**config.mk**
```make
export PLATFORM = ihp-sg13g2
export DESIGN_NAME = glb_stream_write_arb
export DESIGN_NICKNAME = d
export VERILOG_FILES = /design/src/rtl/glb_arb_pkg.sv /design/src/rtl/rr_arbiter.sv /design/src/rtl/glb_stream_write_arb.sv
export SDC_FILE = /design/constraint.sdc
export NUM_CORES = 1
export LEC_CHECK = 0
export ABC_AREA = 1
export BUFFER_PORTS_ARGS = -buffer_cell sg13g2_buf_2
export CORE_MARGIN = 22
export CORE_UTILIZATION = 45
export DETAILED_ROUTE_END_ITERATION = 16
export PLACE_DENSITY = 0.67
export SLEW_MARGIN = 30
export SYNTH_ARGS = -nofsm -noshare
export SYNTH_HDL_FRONTEND = slang
export SYNTH_HIERARCHICAL = 1
export SYNTH_SLANG_ARGS = --single-unit
```
**constraint.sdc**
```tcl
create_clock -name clk -period 3.1 [get_ports clk]
set_clock_uncertainty 0.2 [all_clocks]
set_input_delay 0 -clock clk [delete_from_list [all_inputs] [get_ports clk]]
set_output_delay 0 -clock clk [all_outputs]
set_load 0.005 [all_outputs]
```
**src/rtl/glb_arb_pkg.sv**
```systemverilog
// Shared types and constants for the GLB stream write arbiter.
package glb_arb_pkg;

  localparam int              TOKEN_W    = 17;
  localparam logic [TOKEN_W-1:0] DONE_TOKEN = 17'h10100;

  typedef enum logic [1:0] {
    IDLE = 2'd0,
    ARM  = 2'd1,
    RUN  = 2'd2,
    DONE = 2'd3
  } arb_state_t;

endpackage

```
**src/rtl/rr_arbiter.sv**
```systemverilog
// Combinational round-robin arbiter: one-hot grant to the first request at or after ptr.
module rr_arbiter #(
  parameter  int N  = 4,
  localparam int PW = (N > 1) ? $clog2(N) : 1
) (
  input  logic [N-1:0]  req,
  input  logic [PW-1:0] ptr,
  output logic [N-1:0]  grant
);

  logic          found;
  logic [PW-1:0] idx;

  // Scan N positions starting at ptr, wrapping, and grant the first requester.
  always_comb begin
    grant = '0;
    found = 1'b0;
    idx   = '0;
    for (int k = 0; k < N; k++) begin
      idx = PW'((int'(ptr) + k) % N);
      if (!found && req[idx]) begin
        grant[idx] = 1'b1;
        found      = 1'b1;
      end
    end
  end

endmodule

```
**src/rtl/glb_stream_write_arb.sv**
```systemverilog
// Round-robin arbiter sharing one GLB write port among NUM_REQ token streams.
// Each stream owns a REGION_DEPTH-word address region and retires after TX_NUM
// done tokens. Optional feature macro: GLB_ARB_PERF_EN adds per-stream stall counters.
module glb_stream_write_arb
  import glb_arb_pkg::*;
#(
  parameter  int NUM_REQ      = 4,
  parameter  int DATA_W       = 17,
  parameter  int REGION_DEPTH = 2048,
  parameter  int TX_NUM       = 1,
  localparam int ADDR_W       = $clog2(NUM_REQ * REGION_DEPTH)
) (
  input  logic                      clk,
  input  logic                      rst_n,
  input  logic                      flush,
  input  logic [NUM_REQ*DATA_W-1:0] in_data,
  input  logic [NUM_REQ-1:0]        in_valid,
  output logic [NUM_REQ-1:0]        in_ready,
  output logic                      glb_wr_en,
  output logic [ADDR_W-1:0]         glb_wr_addr,
  output logic [DATA_W-1:0]         glb_wr_data,
  input  logic                      glb_wr_ready,
  output logic [NUM_REQ-1:0]        done,
  output logic [NUM_REQ-1:0]        overflow,
  output logic                      all_done
`ifdef GLB_ARB_PERF_EN
  ,
  output logic [NUM_REQ*16-1:0]     stall_cnt
`endif
);

  localparam int PW = $clog2(NUM_REQ);
  localparam int OW = $clog2(REGION_DEPTH) + 1;  // one extra bit to represent "region full"
  localparam int CW = $clog2(TX_NUM + 1);

  arb_state_t state, state_nxt;

  logic [NUM_REQ-1:0][DATA_W-1:0] in_tok;
  logic [NUM_REQ-1:0][OW-1:0]     wr_ptr;
  logic [NUM_REQ-1:0]             req, grant, hit;
  logic [PW-1:0]                  rr_ptr, win;
  logic                           run, slot_free, xfer, win_full;

  assign in_tok    = in_data;
  assign run       = (state == RUN);
  // Out reg can take a new token if empty or being drained this cycle.
  assign slot_free = !glb_wr_en || glb_wr_ready;
  assign req       = in_valid & ~done & {NUM_REQ{run}};
  // A flush cycle accepts nothing, so no source believes a token was consumed that is then discarded.
  assign in_ready  = grant & {NUM_REQ{run && slot_free && !flush}};
  assign hit       = in_valid & in_ready;
  assign xfer      = |hit;
  assign win_full  = (wr_ptr[win] == OW'(REGION_DEPTH));
  assign all_done  = (state == DONE);

  rr_arbiter #(.N(NUM_REQ)) u_rr (
    .req   (req),
    .ptr   (rr_ptr),
    .grant (grant)
  );

  // Encode the one-hot grant into the winning stream index.
  always_comb begin
    win = '0;
    for (int k = 0; k < NUM_REQ; k++)
      if (grant[k]) win = PW'(k);
  end

  // State register.
  always_ff @(posedge clk or negedge rst_n)
    if (!rst_n) state <= IDLE;
    else        state <= state_nxt;

  // Next state: flush always re-arms; DONE only once the out reg has drained.
  always_comb begin
    state_nxt = state;
    if (flush) state_nxt = ARM;
    else begin
      case (state)
        IDLE:    state_nxt = IDLE;
        ARM:     state_nxt = RUN;
        RUN:     if (&done && !glb_wr_en) state_nxt = DONE;
        DONE:    state_nxt = DONE;
        default: state_nxt = IDLE;
      endcase
    end
  end

  // Output register: loads on a handshake, holds while GLB stalls, drops when drained.
  always_ff @(posedge clk or negedge rst_n)
    if (!rst_n) begin
      glb_wr_en   <= 1'b0;
      glb_wr_addr <= '0;
      glb_wr_data <= '0;
    end else if (flush) begin
      glb_wr_en   <= 1'b0;
      glb_wr_addr <= '0;
      glb_wr_data <= '0;
    end else if (xfer) begin
      // A token for a full region is accepted but never written.
      glb_wr_en <= !win_full;
      if (!win_full) begin
        glb_wr_addr <= ADDR_W'(win) * ADDR_W'(REGION_DEPTH) + ADDR_W'(wr_ptr[win]);
        glb_wr_data <= in_tok[win];
      end
    end else if (glb_wr_ready) begin
      glb_wr_en <= 1'b0;
    end

  // Round-robin pointer advances past the winner only on a transfer.
  always_ff @(posedge clk or negedge rst_n)
    if (!rst_n)     rr_ptr <= '0;
    else if (flush) rr_ptr <= '0;
    else if (xfer)  rr_ptr <= (win == PW'(NUM_REQ - 1)) ? '0 : win + 1'b1;

  for (genvar i = 0; i < NUM_REQ; i++) begin : g_strm
    logic [OW-1:0] ptr_q;
    logic [CW-1:0] cnt_q;
    logic          done_q, ovf_q, is_done_tok;

    assign is_done_tok = (in_tok[i] == DATA_W'(DONE_TOKEN));
    assign wr_ptr[i]   = ptr_q;
    assign done[i]     = done_q;
    assign overflow[i] = ovf_q;

    // Per-stream write pointer, done-token count and sticky flags.
    always_ff @(posedge clk or negedge rst_n)
      if (!rst_n) begin
        ptr_q  <= '0;
        cnt_q  <= '0;
        done_q <= 1'b0;
        ovf_q  <= 1'b0;
      end else if (flush) begin
        ptr_q  <= '0;
        cnt_q  <= '0;
        done_q <= 1'b0;
        ovf_q  <= 1'b0;
      end else if (hit[i]) begin
        if (ptr_q == OW'(REGION_DEPTH)) ovf_q <= 1'b1;
        else                            ptr_q <= ptr_q + 1'b1;
        if (is_done_tok) begin
          cnt_q <= cnt_q + 1'b1;
          if (cnt_q == CW'(TX_NUM - 1)) done_q <= 1'b1;
        end
      end

`ifdef GLB_ARB_PERF_EN
    logic [15:0] stall_q;
    assign stall_cnt[i*16 +: 16] = stall_q;

    // Saturating count of cycles a live stream waits in RUN.
    always_ff @(posedge clk or negedge rst_n)
      if (!rst_n)     stall_q <= '0;
      else if (flush) stall_q <= '0;
      else if (run && in_valid[i] && !in_ready[i] && !done[i] && stall_q != 16'hFFFF)
        stall_q <= stall_q + 1'b1;
`endif
  end

endmodule

```
==> summary.txt <==
Run status
  – Status: finished with violations
  – Violated checks: fanout limit

Finish
  – Nets: 1173
  – Ant diodes: 0
  – Commonest non-fill, non-tap cell in the layout: nand2_1
  – Layout cell share with drive strength beyond 1: 18.8%
  – Commonest non-fill, non-tap cells in the layout: 140 x nand2_1, 122 x buf_2, 102 x inv_1
  – Syn-to-layout area delta: 26.7%

Yosys
  – Yosys top cell by area: dfrbpq_1
  – Syn. warnings: 4
  – Largest family of logic cells by synthesized area: simple AND/OR/NAND/NOR gates
  – Avg Inst Size Synth: 13.2 µm²
  – #FFs+latches synth: 95
  – Compound-Gate Fraction of Synth Area: 12.6%
  – Synth Instances: 861
  – Post-synth cell types: 32
  – Mux contribution to synthesized area: 0%
  – Synthesized-area fraction occupied by and/or/nand/nor cells: 35.4%
  – Yosys top cell area share: 41.0%
  – Synthesized area: 0.0113 mm²
  – XOR/XNOR Fraction of Synth Area: 0.256%
  – Syn nets: 937
  – Register area share after synthesis: 41.0%
  – Ranking of synthesized cells by area: dfrbpq_1 41%, nand2_1 9.0%, nand3_1 7.0%

Worst setup path
  – Crit end category: flop
  – CP max stage delay: 0.39 ns
  – Slowest cell on the critical path: dlygate4sd3_1
  – Critical path arrival: 2.94 ns
  – Worst Path Required: 3.08 ns
  – Delay-heaviest family, CP: buffers and inverters
  – Type of origin of the critical path: flop
  – RR Startpoint: state[0]
  – CP max FO: 8
  – Buf/Inv on CP: 8
  – CP Class: reg -> reg
  – Critical path, cell by cell: inv_4 -> nand2_2 -> nor3_1 -> nand2_1 -> nand2_2 -> nor2_1 -> a21oi_1 -> nand3_1 -> nand3_1 -> buf_4 -> inv_4 -> nand2_2 -> buf_2 -> buf_2 -> buf_1 -> buf_2 -> o21ai_1 -> o21ai_1 -> dlygate4sd3_1 -> nand3_1 -> nand2_1
  – CP startpoint: state[0]

Routing
  – Routed WL: 29.0 mm
  – Vias: 6773
  – DR vias/cell: 6.18
  – Drt initial violations: 363
  – Routed wire per std cell: 26.5 µm
  – Pre-antenna DRT Iters: 4
  – ANT nets after route: 0
  – DRC Markers: 0

Floorplan
  – # Taps: 0
  – Core region area: 0.0245 mm²
  – Die height: 203 µm
  – Starting density of the core: 46.2%
  – FP Rows: 41
  – Die area: 0.0411 mm²
  – Die X-Extent: 203 µm
  – Ports: 120

CTS
  – CTS Buf Count: 17
  – CTS tree: done
  – H-tree levels: 4
  – Sinks on Clock Net: 95
  – Root buffer cell: buf_8
  – Clock Tree Buf Depth: 2
  – CTS clk-pin slew, worst paths: 0.03 ns
  – Worst-Skew Late Latency: 0.30 ns

STA
  – Period minus WS final: 2.95 ns
  – Final hold violations: 0
  – Max Transition Viols Final: 0
  – RSZ-0062 raised after global routing: yes
  – Final worst path period share: 95.2%
  – Slew Limit Headroom: 86.3%
  – Slew at the pin closest to its max-slew limit: 0.344 ns
  – Setup TNS: 0 ns
  – Final setup vio count: 0
  – Pins over their fanout limit: 1
  – Fmax: 0.339 GHz

Global routing
  – First-pass GRT wire length: 44.3 mm
  – All-Layer GR Usage: 9.30%
  – Number of global-route vias before repair: 6610
  – Largest net degree at the start of global routing: 17
  – Initial antenna violation count: 0
  – Gr ovfl total: 0

Power
  – Tot Pwr: 3.18 mW
  – LEAKAGE: 728 nW
  – Peak supply drop: 7.19 mV
  – Power density over cell area: 221 mW/mm²

Placed design
  – # port buffers: 119
  – GPL Wtd Cong: 0.623
  – Hpwl dp: 22.1 mm

Min path
  – HP Class: in -> async

Flow run
  – Max capacitance violation total: 0
-- kinds of logic after synthesis --
group | Yosys count
AND/OR/NAND/NOR | 457
buffers and inverters | 161
AO/OA/AOI/OAI | 146
flip-flops | 95
XOR/XNOR | 2
-- area by class of cell --
cell class                      instances  area (µm²)
Inverter                              112         655
Timing Repair Buffer                  266        2820
Sequential cell                        95        4650
Fill cell                            1334       10200
Clock buffer                           17         749
Clock inverter                          1        5.44
Multi-Input combinational cell        605        5500
-- synthesized netlist by cell type --
cell type    n
nand3b_1    12
and2_1       5
nand2_2     20
nor3_2      10
nand2b_2     1
nand3_1     88
nor4_1      10
inv_8        1
nand2b_1    12
buf_2       15
nor2b_1      8
dfrbpq_1    95
buf_4        2
o21ai_1     72
a22oi_1      2
a221oi_1    11
inv_2        6
nor2_2      11
buf_8       10
or2_1        4
buf_1       22
and3_1       4
a21oi_1     54
nor4_2       1
inv_1      101
inv_4        4
a21oi_2      7
nor2_1      72
nor3_1      38
nand2_1    140
nand4_1     21
xnor2_1      2
-- flip-flops by register name, summed over array words and instances, names as in the netlist --
| name | flops |
|---|---|
| g_strm.cnt_q | 4 |
| g_strm.done_q | 4 |
| g_strm.ovf_q | 4 |
| g_strm.ptr_q | 48 |
| glb_wr_addr | 13 |
| glb_wr_data | 17 |
| glb_wr_en | 1 |
| rr_ptr | 2 |
| state | 2 |
-- through the flow --
step           hold slack, ns  cells  instance area (µm²)  utilization (%)  worst slack (ns)
2_1_floorplan          -0.103    861                11300                -             0.825
3_3_place_gp           0.0215   1002                12400             50.4             0.252
3_5_place_dp           0.0340   1002                12400             50.4             0.173
4_1_cts                0.0746   1091                14300             58.2            0.0265
5_1_grt                0.0692   1096                14400             58.6           -0.0813
6_report               0.0860   1096                14400             58.6             0.148
-- repair_timing --
item                                    in CTS  in global routing
hold buffers                                71                  0
hold endpoints to repair                    73                  0
setup buffers                                0                  5
endpoints found under the setup margin       0                 27
gates resized for setup                      0                  6
-- report_power, final --
group          switching [mW]  total, mW  internal, mW
clock                   0.371       1.15         0.773
combinational           0.192      0.363         0.170
sequential            0.00470       1.67          1.67
total                   0.568       3.18          2.61
-- worst reg2reg max path: cells and delay by family (launching register included) --
family | cells | stage delay (ns)
buffers and inverters | 8 | 1.21
and+or+nand+nor | 10 | 0.93
AOI/OAI and AO/OA | 3 | 0.33
DFF | 1 | 0.19
-- path summary, 6_finish.rpt --
kind / end / slack, ns / cells past startpoint
max: glb_wr_data[15] / 0.15 / 21
min: g_strm[2].ptr_q[4] / 0.09 / 2
max reg2reg: glb_wr_data[15] / 0.15 / 21
min reg2reg: g_strm[1].ovf_q / 0.09 / 2
max in group asynchronous: g_strm[1].ptr_q[9] / 1.86 / 5
min in group clk: g_strm[0].ptr_q[11] / 0.09 / 3
-- per-layer routing --
metal | vias up | GRT usage, % | routed length, µm
Metal5 | - | 0 | 38
Metal4 | 4 | 0.310 | 1360
Metal3 | 232 | 14.9 | 13200
Metal2 | 3132 | 22.9 | 14500
Metal1 | 3405 | - | -
No activity file was read; power rests on OpenSTA's default activity.
